===== src/rtl/mantissa_addsub_serial.sv =====
// mantissa_addsub_serial: digit-serial two's-complement add/sub, LSB first, registered inter-digit carry.
// Define ADDSUB_ABS_EN to add a serial negate pass that returns |A-B| with neg=1 on a borrowing subtract.
module mantissa_addsub_serial #(
  parameter int WIDTH = 24,
  parameter int DIGIT = 4
) (
  input  logic             clk,
  input  logic             rst,
  input  logic             in_valid,
  output logic             in_ready,
  input  logic [WIDTH-1:0] reg1,
  input  logic [WIDTH-1:0] reg2,
  input  logic             op,
  output logic             out_valid,
  input  logic             out_ready,
  output logic [WIDTH-1:0] result,
  output logic             cout,
  output logic             neg
);
  localparam int NDIG = WIDTH / DIGIT;
  localparam int CW = NDIG > 1 ? $clog2(NDIG) : 1;
  typedef enum logic [1:0] {
    IDLE = 2'd0,
    ADD  = 2'd1,
`ifdef ADDSUB_ABS_EN
    NEG  = 2'd2,
`endif
    DONE = 2'd3
  } state_t;
  state_t state_q, state_d;
  logic [WIDTH-1:0] a_q, a_d, b_q, b_d, res_q, res_d, res_sh;
  logic [CW-1:0] cnt_q, cnt_d;
  logic op_q, op_d, carry_q, carry_d, cout_q, cout_d, last, pass_neg;
  logic [DIGIT-1:0] x, y;
  logic [DIGIT:0] sum;
`ifdef ADDSUB_ABS_EN
  logic neg_q, neg_d;
  assign pass_neg = state_q == NEG;
  assign neg = neg_q;
`else
  assign pass_neg = 1'b0;
  assign neg = 1'b0;
`endif
  assign in_ready = state_q == IDLE;
  assign out_valid = state_q == DONE;
  assign result = res_q;
  assign cout = cout_q;
  // Operands and result shift right one digit per cycle, so the active digit always sits at bit 0.
  always_comb begin
    last = cnt_q == CW'(NDIG - 1);
    x = pass_neg ? ~res_q[DIGIT-1:0] : a_q[DIGIT-1:0];
    y = pass_neg ? '0 : b_q[DIGIT-1:0] ^ {DIGIT{op_q}};
    sum = {1'b0, x} + {1'b0, y} + {{DIGIT{1'b0}}, carry_q};
    res_sh = WIDTH'({sum[DIGIT-1:0], res_q} >> DIGIT);
    state_d = state_q;
    a_d = a_q;
    b_d = b_q;
    op_d = op_q;
    cnt_d = cnt_q;
    carry_d = carry_q;
    res_d = res_q;
    cout_d = cout_q;
`ifdef ADDSUB_ABS_EN
    neg_d = neg_q;
`endif
    case (state_q)
      IDLE: if (in_valid) begin
        a_d = reg1;
        b_d = reg2;
        op_d = op;
        carry_d = op;
        cnt_d = '0;
        cout_d = 1'b0;
`ifdef ADDSUB_ABS_EN
        neg_d = 1'b0;
`endif
        state_d = ADD;
      end
      ADD: begin
        a_d = a_q >> DIGIT;
        b_d = b_q >> DIGIT;
        res_d = res_sh;
        carry_d = sum[DIGIT];
        cnt_d = last ? '0 : cnt_q + CW'(1);
        if (last) begin
          cout_d = sum[DIGIT];
          state_d = DONE;
`ifdef ADDSUB_ABS_EN
          if (op_q && !sum[DIGIT]) begin
            state_d = NEG;
            carry_d = 1'b1;
          end
`endif
        end
      end
`ifdef ADDSUB_ABS_EN
      NEG: begin
        res_d = res_sh;
        carry_d = sum[DIGIT];
        cnt_d = last ? '0 : cnt_q + CW'(1);
        if (last) begin
          neg_d = 1'b1;
          state_d = DONE;
        end
      end
`endif
      DONE: if (out_ready) state_d = IDLE;
      default: state_d = IDLE;
    endcase
  end
  always_ff @(posedge clk) begin
    if (rst) begin
      state_q <= IDLE;
      a_q <= '0;
      b_q <= '0;
      op_q <= 1'b0;
      cnt_q <= '0;
      carry_q <= 1'b0;
      res_q <= '0;
      cout_q <= 1'b0;
    end else begin
      state_q <= state_d;
      a_q <= a_d;
      b_q <= b_d;
      op_q <= op_d;
      cnt_q <= cnt_d;
      carry_q <= carry_d;
      res_q <= res_d;
      cout_q <= cout_d;
    end
  end
`ifdef ADDSUB_ABS_EN
  always_ff @(posedge clk) begin
    if (rst) neg_q <= 1'b0;
    else neg_q <= neg_d;
  end
`endif
endmodule


===== config.mk =====
export PLATFORM = ihp-sg13g2
export DESIGN_NAME = mantissa_addsub_serial
export DESIGN_NICKNAME = d
export VERILOG_FILES = /design/src/rtl/mantissa_addsub_serial.sv
export SDC_FILE = /design/constraint.sdc
export NUM_CORES = 1
export LEC_CHECK = 0
export ABC_AREA = 1
export BUFFER_PORTS_ARGS = -buffer_cell sg13g2_buf_4
export CAP_MARGIN = 25
export CORE_MARGIN = 18
export CORE_UTILIZATION = 48
export CTS_BUF_LIST = sg13g2_buf_4 sg13g2_buf_8
export CTS_CLUSTER_SIZE = 7
export DETAILED_ROUTE_END_ITERATION = 10
export PLACE_DENSITY = 0.71
export SYNTH_ARGS = -nofsm -noshare
export SYNTH_HDL_FRONTEND = slang
export SYNTH_SLANG_ARGS = --single-unit

===== constraint.sdc =====
create_clock -name clk -period 1.1 [get_ports clk]
set_input_delay 0.22 -clock clk [delete_from_list [all_inputs] [get_ports clk]]
set_output_delay 0.22 -clock clk [all_outputs]
set_load 0.1 [all_outputs]

==> results.sh, run 1 <==
export IMPL_status="finished, violations left"
export IMPL_violations="fanout limit"
export IMPL_post_layout_total_power_mw=10.29
export IMPL_top_usage_layer="Metal2"
export IMPL_ys_top_cells_by_area="sg13g2_dfrbpq_1, sg13g2_a21oi_1, sg13g2_o21ai_1"
export IMPL_drc=0
export IMPL_synth_lib_cells_used_distinct=24
export IMPL_post_synth_top_area_fraction_pct=56.11
export IMPL_routed_wl_um=13430
export IMPL_cp_max_fo=4
export IMPL_globalRoute_totalOverflow=0
export IMPL_p_leak_nw=341.1
export IMPL_cts_hold_fix_buffers=0
export IMPL_fanout_violations=1
export IMPL_core_area_mm2=0.01406
export IMPL_avgSynthCellArea_um2=16.67
export IMPL_final_period_utilization_pct=99.13
export IMPL_worstReg2RegStart="op_q"
export IMPL_tritoncts="done"
export IMPL_antenna_found_initial=0
export IMPL_post_drt_via_cell_ratio=5.264
export IMPL_grt_start_max_net_pins=17
export IMPL_globalplace_congestion=0.5105
export IMPL_rsz0062_at_grt="yes"
export IMPL_count_of_final_hold_check_violations=0
export IMPL_yosysTopAreaCell="sg13g2_dfrbpq_1"
export IMPL_ant_nets=0
export IMPL_placement_io_buffers=79
export IMPL_detailedRoute_firstPassIterationCount=4
export IMPL_floorplan_io_pins=81
export IMPL_wire_length_per_cell_after_detailed_routing_um=20.72
export IMPL_worst_r2r_cell_count=9
export IMPL_r2r_slack_ns=0.01
export IMPL_worst_hold_path_num_cells=2
export IMPL_syn_area_mm2=0.006985
export IMPL_finalSetupViolCount=0
export IMPL_drive_gt1_share_pct=22.84
export IMPL_clock_latency_ns=0.33
export IMPL_cts_buffers_inserted=17
export IMPL_relSlewSlack_pct=91.91
export IMPL_hold_path_endpoint="state_q[1]"
export IMPL_clk_root_buffer_cell="sg13g2_buf_4"
export IMPL_post_detailed_placement_half_perimeter_wirelength_um=10500
export IMPL_crit_path_arrival_time_ns=1.30
export IMPL_floorplan_rows=31
export IMPL_worst_setup_hold_path_clk_slew_ns=0.04
export IMPL_postSynthCellCount=419
export IMPL_ys_warn_count=1
export IMPL_grt_metal4_usage_pct=0
export IMPL_origin_of_the_worst_min_delay_path="rst"
export IMPL_synth_yosys_seq_area_share_pct=56.11
export IMPL_clock_tree_buffer_depth=2
export IMPL_synth_common_cells="sg13g2_a21oi_1, sg13g2_dfrbpq_1, sg13g2_o21ai_1, sg13g2_nor2b_1, sg13g2_inv_1"
export IMPL_global_route_usage_metal2_pct=19.57
export IMPL_globalRouteTotalUtil_pct=7.620
export IMPL_number_of_diodes_added_for_antenna_fixing=0
export IMPL_max_clock_freq_mhz=917.1
export IMPL_detail_route_iter0_violations=201
export IMPL_synth_most_common_cell="sg13g2_a21oi_1"
export IMPL_grt_pass1_wl_um=21090
export IMPL_critPathLaunchType="register"
export IMPL_die_area_mm2=0.02453
export IMPL_hold_path_class="in2reg"
export IMPL_end_kind="register"
export IMPL_fp_dieH_um=156.6
export IMPL_yosys_most_used_dff="sg13g2_dfrbpq_1"
export IMPL_numClockSinks=80
export IMPL_dpl_instance_area_mm2=0.009001
export IMPL_synthToLayoutAreaGrowth_pct=37.82
export IMPL_tap_cell_count=0
export IMPL_via_count_of_the_first_global_routing_pass=3442
export IMPL_utilization_pct=68.46
export IMPL_final_area_mm2=0.009627
export IMPL_power_density_mw_per_mm2=1069
export IMPL_period_needed_ns=1.090
export IMPL_filler_cell_count=691
export IMPL_max_cap_violations=0
export IMPL_metal3_usage_pct=11.78
export IMPL_final_setup_skew_ns=0.002872
export IMPL_worst_ir_drop_vdd_mv=18.50
export IMPL_worstSetupPathType="reg2reg"
export IMPL_die_w_um=156.6
export IMPL_cp_required_ns=1.31
export IMPL_total_count_of_max_transition_violations_in_the_final_report=0
export IMPL_placedCellCount=603
export IMPL_yosys_register_bits=80
export IMPL_finish_cell_count_without_fillers=648
export IMPL_crit_reg2reg_capture="cout"
export IMPL_max_h_tree_level=4
export IMPL_timing_worst_slew_pin_value_ns=0.2029
export IMPL_nets=689
export IMPL_effective_utilization_at_floorplan_pct=49.68
export IMPL_routed_via_count=3411
sequential cells by signal, indices dropped and copies added (netlist names):
register,count
carry_q,1
b_q,24
result,24
op_q,1
cnt_q,3
cout,1
state_q,2
a_q,24
power breakdown:
part / internal, mW / switching (mW)
clock network: 1.13 / 0.789
registers: 4.85 / 0.283
logic: 1.19 / 2.04
total: 7.17 / 3.12
per-layer routing:
layer | wire, µm | vias to the layer above
Metal5 | 0 | -
Metal2 | 7202 | 1479
Metal1 | - | 1856
Metal4 | 439 | 0
Metal3 | 5787 | 76
worst max-delay path by stage:
stage | from | to | slack (ns) | cells after the start
2_1_floorplan | state_q[0] | cout | -0.1 | 7
3_3_place_gp | op_q | carry_q | 0.05 | 9
3_5_place_dp | op_q | carry_q | -0.07 | 9
4_1_cts | state_q[0] | b_q[14] | 0.005 | 9
5_1_grt | op_q | cout | -0.07 | 9
6_report | op_q | cout | 0.01 | 9
metrics by stage:
stage / hold WS, ns / setup TNS [ns] / setup slack (ns)
global route: 0.01365 / -0.2598 / -0.06779
detailed placement: 0.2995 / -0.3129 / -0.07236
CTS: 0.02500 / 0 / 0.004990
finish: 0.03916 / 0 / 0.009579
floorplan: 0.2758 / -3.577 / -0.09951
global placement: 0.2945 / 0 / 0.04601
logic make-up (layout without fill, tap and decap cells):
logic type,after synthesis,count (layout),synth area share [%]
AO/OA/AOI/OAI,191,191,25.32
other,2,81,0.2078
flip-flops,80,80,56.11
AND/OR/NAND/NOR,75,75,9.247
XOR/XNOR,11,11,2.286
buffers and inverters,60,210,6.831
worst max-delay path: stages, from the launching register on:
cell and delay [ns]:
sg13g2_dfrbpq_2 0.20, sg13g2_xnor2_1 0.13, sg13g2_xnor2_1 0.15, sg13g2_o21ai_1 0.14, sg13g2_nand2_1 0.09, sg13g2_nand2_2 0.05, sg13g2_nand2_2 0.05, sg13g2_nand2_2 0.03
sg13g2_nand2_2 0.06, sg13g2_a21oi_2 0.06
cell usage in the layout (no fill, tap or decap), drive strengths merged:
cell	n
nor4	1
tielo	1
a22oi	8
dfrbpq	80
a21oi	111
buf	168
inv	42
xor2	4
xnor2	7
nor2	17
tiehi	80
o21ai	71
nor2b	41
a221oi	1
nand3	1
nand2	13
nand2b	2
layout make-up:
cell class / instances / area, µm² / area share (%)
clock buffer: 17 / 391.9 / 4.071
inverter: 28 / 159.7 / 1.658
timing repair buffer: 151 / 1891 / 19.64
multi-input combinational: 277 / 2593 / 26.93
clock inverter: 14 / 76.20 / 0.7916
sequential: 80 / 3928 / 40.80
tie: 81 / 587.9 / 6.106
what timing repair did:
item	in CTS	in global routing
hold endpoints to repair	0	0
endpoints found under the setup margin	7	46
setup buffers	4	10
resized for setup	2	13
pin swaps	3	11
Power figures use the tool's default switching activity.
==> run 2, diff against run 1 <==
--- a/config.mk
+++ b/config.mk
@@ -5,7 +5,6 @@
 export SDC_FILE = /design/constraint.sdc
 export NUM_CORES = 1
 export LEC_CHECK = 0
-export ABC_AREA = 1
 export BUFFER_PORTS_ARGS = -buffer_cell sg13g2_buf_4
 export CAP_MARGIN = 25
 export CORE_MARGIN = 18
==> run 2 against run 1 <==
Net effect: critical path depth is 2 lower; sequential power is 18% lower; the flow still finishes with violations (fanout limit); critical path type unchanged; highest routed layer is now Metal5; largest cell class unchanged; wire length is 9.0% higher; via count is 7.0% higher; maximum frequency is 3.6% higher; sequential cell count stayed put; first-iteration DRC count is 1.5% lower; final area is 3.7% higher.
==> results.sh, run 2 <==
export IMPL_status="finished, violations left"
export IMPL_violations="fanout limit"
export IMPL_placement_io_buffers=79
export IMPL_tritoncts="done"
export IMPL_worst_setup_hold_path_clk_slew_ns=0.03
export IMPL_core_area_mm2=0.01504
export IMPL_yosys_most_used_dff="sg13g2_dfrbpq_1"
export IMPL_clock_tree_buffer_depth=2
export IMPL_wire_length_per_cell_after_detailed_routing_um=20.94
export IMPL_worst_path_stages=7
export IMPL_globalRoute_totalOverflow=0
export IMPL_max_cap_violations=0
export IMPL_fp_dieH_um=160.7
export IMPL_routed_via_count=3650
export IMPL_finalSetupViolCount=0
export IMPL_max_clock_freq_mhz=950.3
export IMPL_post_detailed_placement_half_perimeter_wirelength_um=11560
export IMPL_placedCellCount=679
export IMPL_rsz0062_at_grt="yes"
export IMPL_cp_common_cell="sg13g2_buf_8"
export IMPL_final_area_mm2=0.009986
export IMPL_critPathLaunchType="register"
export IMPL_cp_buffers_inverters=4
export IMPL_antenna_found_initial=0
export IMPL_cp_required_ns=1.30
export IMPL_max_h_tree_level=4
export IMPL_filler_cell_count=769
export IMPL_avgSynthCellArea_um2=15.33
export IMPL_syn_area_mm2=0.007466
export IMPL_largest_family_of_logic_cells_by_synthesized_area="simple AND/OR/NAND/NOR gates"
export IMPL_effective_utilization_at_floorplan_pct=49.65
export IMPL_synth_simple_area_share_pct=23.67
export IMPL_routed_wl_um=14640
export IMPL_globalRouteTotalUtil_pct=8.055
export IMPL_synth_xor_area_share_pct=2.333
export IMPL_grt_start_max_net_pins=17
export IMPL_clk_root_buffer_cell="sg13g2_buf_4"
export IMPL_drc=0
export IMPL_synthToLayoutAreaGrowth_pct=33.75
export IMPL_synth_yosys_seq_area_share_pct=52.49
export IMPL_nets=754
export IMPL_post_synth_top_area_fraction_pct=52.49
export IMPL_worstReg2RegStart="state_q[0]"
export IMPL_synth_compound_gate_area_share_pct=15.40
export IMPL_yosys_register_bits=80
export IMPL_yosysTopAreaCell="sg13g2_dfrbpq_1"
export IMPL_synth_common_cells="sg13g2_nand2_1, sg13g2_a21oi_1, sg13g2_dfrbpq_1, sg13g2_nor2_1, sg13g2_buf_1"
export IMPL_total_count_of_max_transition_violations_in_the_final_report=0
export IMPL_crit_reg2reg_capture="result[21]"
export IMPL_worst_r2r_cell_count=7
export IMPL_post_drt_via_cell_ratio=5.222
export IMPL_power_density_mw_per_mm2=686.5
export IMPL_cp_slowest_stage_delay_ns=0.19
export IMPL_floorplan_rows=32
export IMPL_floorplan_io_pins=81
export IMPL_worstSetupPathType="reg2reg"
export IMPL_origin_of_the_worst_min_delay_path="reg1[22]"
export IMPL_ant_nets=0
export IMPL_die_w_um=160.7
export IMPL_wl_metal2_um=8290
export IMPL_tap_cell_count=0
export IMPL_fanout_violations=1
export IMPL_timing_worst_slew_pin_value_ns=0.2430
export IMPL_ys_warn_count=1
export IMPL_timing_critical_path_to="result[21]"
export IMPL_finish_cell_count_without_fillers=699
export IMPL_postSynthCellCount=487
export IMPL_count_of_final_hold_check_violations=0
export IMPL_crit_family="buffers and inverters"
export IMPL_synth_mux_area_fraction_pct=0.7291
export IMPL_worst_ir_drop_vdd_mv=11.57
export IMPL_dpl_worst_slack_ns=-0.1044
export IMPL_synth_lib_cells_used_distinct=32
export IMPL_globalplace_congestion=0.4977
export IMPL_final_period_utilization_pct=95.66
export IMPL_fin_hold_ws_ns=0.07185
export IMPL_setup_slack_ns=0.04771
export IMPL_detailedRoute_firstPassIterationCount=4
export IMPL_register_area_mm2=0.003926
export IMPL_synth_most_common_cell="sg13g2_nand2_1"
export IMPL_cts_hold_fix_buffers=0
export IMPL_relSlewSlack_pct=90.31
export IMPL_ys_top_cells_by_area="sg13g2_dfrbpq_1, sg13g2_a21oi_1, sg13g2_nand2_1"
export IMPL_r2r_slack_ns=0.05
export IMPL_timing_critical_path_from="state_q[0]"
export IMPL_cp_cell_sequence="nor2b_1 -> buf_4 -> buf_8 -> buf_8 -> buf_2 -> nand3b_1 -> a21oi_1"
export IMPL_cp_max_fo=8
export IMPL_mostFrequentLayoutCell="sg13g2_nand2_1"
export IMPL_dpl_instance_area_mm2=0.009506
export IMPL_critical_path_slowest_cell="sg13g2_dfrbpq_2"
export IMPL_cts_buffers_inserted=17
export IMPL_end_kind="register"
export IMPL_crit_path_arrival_time_ns=1.26
export IMPL_detail_route_iter0_violations=198
export IMPL_drive_gt1_share_pct=19.89
export IMPL_period_needed_ns=1.052
export IMPL_layout_cells_most_common_list="sg13g2_nand2_1, sg13g2_a21oi_1, sg13g2_buf_4"
export IMPL_setup_total_negative_slack_ns=0
export IMPL_hold_path_class="in2reg"
export IMPL_grt_pass1_wl_um=24170
export IMPL_via_count_of_the_first_global_routing_pass=3767
export IMPL_number_of_diodes_added_for_antenna_fixing=0
export IMPL_die_area_mm2=0.02583
export IMPL_p_leak_nw=374.8
export IMPL_clock_latency_ns=0.33
export IMPL_metal4_wl_post_dr_um=301
export IMPL_dr_wl_metal3_um=6024
export IMPL_final_setup_skew_ns=0.004597
export IMPL_multiInputGateArea_mm2=0.003159
export IMPL_numClockSinks=80
## run 2: cell count changes after synthesis, sizes merged, moves of 3 or more
cell,before,now
nand3b,0,6
nand2b,2,7
nor2b,41,2
nor3,0,6
nor2,17,60
buf,32,38
o21ai,71,5
nand3,1,7
inv,28,3
nand2,13,124
or2,0,3
mux2,0,3
## run 2: worst min-delay path: stages
cell and delay [ns]:
sg13g2_buf_4 0.06, sg13g2_a22oi_1 0.06, sg13g2_nor2_1 0.04
## run 2: how the worst min path moves through the flow
stage / end / cells past startpoint
3_5_place_dp: cout / 2
3_3_place_gp: cout / 2
5_1_grt: a_q[20] / 3
6_report: a_q[22] / 3
4_1_cts: a_q[22] / 3
2_1_floorplan: b_q[10] / 2
## run 2: layer usage
metal | GRT usage (%) | part of all wire [%]
Metal4 | 0 | 2.1
Metal3 | 11.84 | 41
Metal2 | 21.55 | 57
Metal5 | 0 | 0.12
## run 2: cells by family after synthesis
kind of cell,count (synthesis)
muxes,3
buffers and inverters,41
AOI/OAI and AO/OA,124
other,2
and+or+nand+nor,225
xor gates and xnor gates,12
DFF,80
## run 2: layout make-up
type                    count  area share [%]
clock buffers              17           3.924
inverters                   3          0.1817
multi-input cells         364           31.63
flip-flops and latches     80           39.32
tie cells                  81           5.887
repair buffers            154           19.06
## run 2: per-stage QoR
| stage | power [mW] | utilization [%] |
|---|---|---|
| 2_1_floorplan | 4.722 | - |
| 3_3_place_gp | 5.021 | 63.16 |
| 3_5_place_dp | 5.042 | 63.21 |
| 4_1_cts | 6.890 | 65.97 |
| 5_1_grt | 7.119 | 66.41 |
| 6_report | 6.856 | 66.41 |
## run 2: what timing repair did
action | in CTS | in global routing
setup endpoints to repair | 10 | 36
setup buffers | 2 | 2
pin swaps | 1 | 5
resized for setup | 4 | 14
endpoints found under the hold margin | 0 | 0
## run 2: where the power goes
group / internal, mW / total (mW) / switching (mW)
Sequential: 4.12 / 4.19 / 0.0684
Clock: 1.09 / 1.83 / 0.734
Combinational: 0.362 / 0.839 / 0.477
==> run 3, diff against run 2 <==
--- a/config.mk
+++ b/config.mk
@@ -12,6 +12,7 @@
 export CTS_BUF_LIST = sg13g2_buf_4 sg13g2_buf_8
 export CTS_CLUSTER_SIZE = 7
 export DETAILED_ROUTE_END_ITERATION = 10
+export MAX_ROUTING_LAYER = Metal4
 export PLACE_DENSITY = 0.71
 export SYNTH_ARGS = -nofsm -noshare
 export SYNTH_HDL_FRONTEND = slang
==> run 3 against run 2 <==
Net effect: the flow still finishes with violations (fanout limit); global-route usage rose by 3.1 points; first-iteration DRC count fell by 11%; maximum frequency rose by 0.25%; hold slack got worse by 0.0023 ns; critical path depth did not move; die area did not move; final cell count did not move; wire length did not move; non-clock buffer count did not move; final area barely moved; worst setup slack improved by 0.0026 ns; critical endpoint unchanged.
==> results.sh, run 3 (synthesis gave the netlist of run 2 again) <==
export IMPL_mostFrequentLayoutCell="sg13g2_nand2_1"
export IMPL_multiInputGateArea_mm2=0.003159
export IMPL_post_layout_total_power_mw=6.855
export IMPL_origin_of_the_worst_min_delay_path="reg1[22]"
export IMPL_routed_wl_um=14640
export IMPL_synthToLayoutAreaGrowth_pct=33.66
export IMPL_tap_cell_count=0
export IMPL_die_w_um=160.7
export IMPL_hold_path_endpoint="a_q[22]"
export IMPL_placedCellCount=679
export IMPL_finish_cell_count_without_fillers=699
export IMPL_setup_total_negative_slack_ns=0
export IMPL_via_count_of_the_first_global_routing_pass=3800
export IMPL_detail_route_iter0_violations=176
export IMPL_globalRouteTotalUtil_pct=11.20
export IMPL_final_area_mm2=0.009979
export IMPL_layout_cells_most_common_list="sg13g2_nand2_1, sg13g2_a21oi_1, sg13g2_buf_4"
export IMPL_placement_io_buffers=79
export IMPL_grt_start_max_net_pins=17
export IMPL_antenna_found_initial=0
export IMPL_post_detailed_placement_half_perimeter_wirelength_um=11560
export IMPL_clk_root_buffer_cell="sg13g2_buf_4"
export IMPL_ant_nets=0
export IMPL_floorplan_io_pins=81
export IMPL_tritoncts="done"
export IMPL_final_period_utilization_pct=95.42
export IMPL_cp_slowest_stage_delay_ns=0.19
export IMPL_fin_hold_ws_ns=0.06955
export IMPL_worstReg2RegStart="state_q[0]"
export IMPL_detailedRoute_firstPassIterationCount=6
export IMPL_post_drt_via_cell_ratio=5.213
export IMPL_wl_metal2_um=8397
export IMPL_max_h_tree_level=4
export IMPL_clock_tree_buffer_depth=2
export IMPL_critPathLaunchType="register"
export IMPL_worstSetupPathType="reg2reg"
export IMPL_status="finished, violations left"
export IMPL_finalSetupViolCount=0
export IMPL_filler_cell_count=772
export IMPL_max_clock_freq_mhz=952.7
export IMPL_rsz0062_at_grt="yes"
export IMPL_dr_wl_metal3_um=6007
export IMPL_drc=0
export IMPL_period_needed_ns=1.050
export IMPL_floorplan_rows=32
export IMPL_worst_r2r_cell_count=7
export IMPL_hold_path_class="in2reg"
export IMPL_setup_slack_ns=0.05035
export IMPL_drive_gt1_share_pct=19.74
export IMPL_metal4_wl_post_dr_um=231
export IMPL_worst_hold_path_num_cells=3
export IMPL_timing_worst_slew_pin_value_ns=0.2381
export IMPL_final_setup_skew_ns=0.003841
export IMPL_effective_utilization_at_floorplan_pct=49.65
export IMPL_numClockSinks=80
export IMPL_cts_buffers_inserted=17
export IMPL_total_count_of_max_transition_violations_in_the_final_report=0
export IMPL_max_cap_violations=0
export IMPL_dpl_worst_slack_ns=-0.1044
export IMPL_number_of_diodes_added_for_antenna_fixing=0
export IMPL_globalplace_congestion=0.6170
export IMPL_cp_cell_sequence="nor2b_1 -> buf_4 -> buf_8 -> buf_8 -> buf_2 -> nand3b_1 -> a21oi_1"
export IMPL_die_area_mm2=0.02583
export IMPL_core_area_mm2=0.01504
export IMPL_p_leak_nw=374.6
export IMPL_crit_reg2reg_capture="result[21]"
export IMPL_crit_path_arrival_time_ns=1.25
export IMPL_relSlewSlack_pct=90.51
export IMPL_register_area_mm2=0.003926
export IMPL_power_density_mw_per_mm2=686.9
export IMPL_wire_length_per_cell_after_detailed_routing_um=20.94
export IMPL_violations="fanout limit"
export IMPL_crit_family="buffers and inverters"
export IMPL_grt_pass1_wl_um=24250
export IMPL_dpl_instance_area_mm2=0.009506
export IMPL_count_of_final_hold_check_violations=0
export IMPL_fp_dieH_um=160.7
export IMPL_routed_via_count=3644
export IMPL_end_kind="register"
export IMPL_cts_hold_fix_buffers=0
export IMPL_worst_setup_hold_path_clk_slew_ns=0.03
export IMPL_r2r_slack_ns=0.05
export IMPL_cp_max_fo=8
export IMPL_fanout_violations=1
export IMPL_cp_buffers_inverters=4
export IMPL_nets=754
export IMPL_clock_latency_ns=0.33
export IMPL_worst_ir_drop_vdd_mv=11.54
export IMPL_globalRoute_totalOverflow=0
export IMPL_cp_required_ns=1.30
export IMPL_utilization_pct=66.36
export IMPL_critical_path_slowest_cell="sg13g2_dfrbpq_2"
export IMPL_cp_common_cell="sg13g2_buf_8"
## run 3: cell types whose count changed in the layout (fill, tap and decap cells not counted)
cell	delta
sg13g2_buf_1	+1
sg13g2_buf_4	-1
## run 3: per-layer routing
layer / global-route usage, % / vias up / part of all wire, %
Metal4: 0 / 0 / 1.6
Metal3: 11.83 / 41 / 41
Metal2: 21.57 / 1575 / 57
Metal5: - / - / 0
Metal1: - / 2028 / -
## run 3: worst max-delay path by stage
stage          cells after the start  slack, ns    endpoint       start
4_1_cts                            7      0.006  result[21]  state_q[1]
3_5_place_dp                       7      -0.10  result[21]  state_q[0]
2_1_floorplan                      5       0.02        op_q  state_q[0]
6_report                           7       0.05  result[21]  state_q[0]
5_1_grt                            6      -0.01        cout        op_q
3_3_place_gp                       5       0.07        cout        op_q
## run 3: layout make-up
cell class,instances,share of cell area (%)
Clock buffer,17,3.927
Sequential cell,80,39.35
Inverter,3,0.1818
Multi-Input combinational cell,364,31.65
Tie cell,81,5.891
Timing Repair Buffer,154,19.00
## run 3: worst register-to-register path, stage by stage, from the launching register on
cell             delay, ns
sg13g2_dfrbpq_2       0.19
sg13g2_nor2b_1        0.13
sg13g2_buf_4          0.14
sg13g2_buf_8          0.09
sg13g2_buf_8          0.07
sg13g2_buf_2          0.11
sg13g2_nand3b_1       0.11
sg13g2_a21oi_1        0.08
## run 3: report_power, final
| group | total [mW] | switching, mW | internal (mW) |
|---|---|---|---|
| Sequential | 4.19 | 0.0686 | 4.12 |
| Clock | 1.83 | 0.733 | 1.09 |
| Combinational | 0.839 | 0.478 | 0.361 |
| Total | 6.86 | 1.28 | 5.58 |
## run 3: repair_timing
item                                    in CTS  in global routing
setup buffers                                2                  2
pin swaps                                    1                  4
endpoints found under the setup margin      10                 35
gates resized for setup                      4                 12
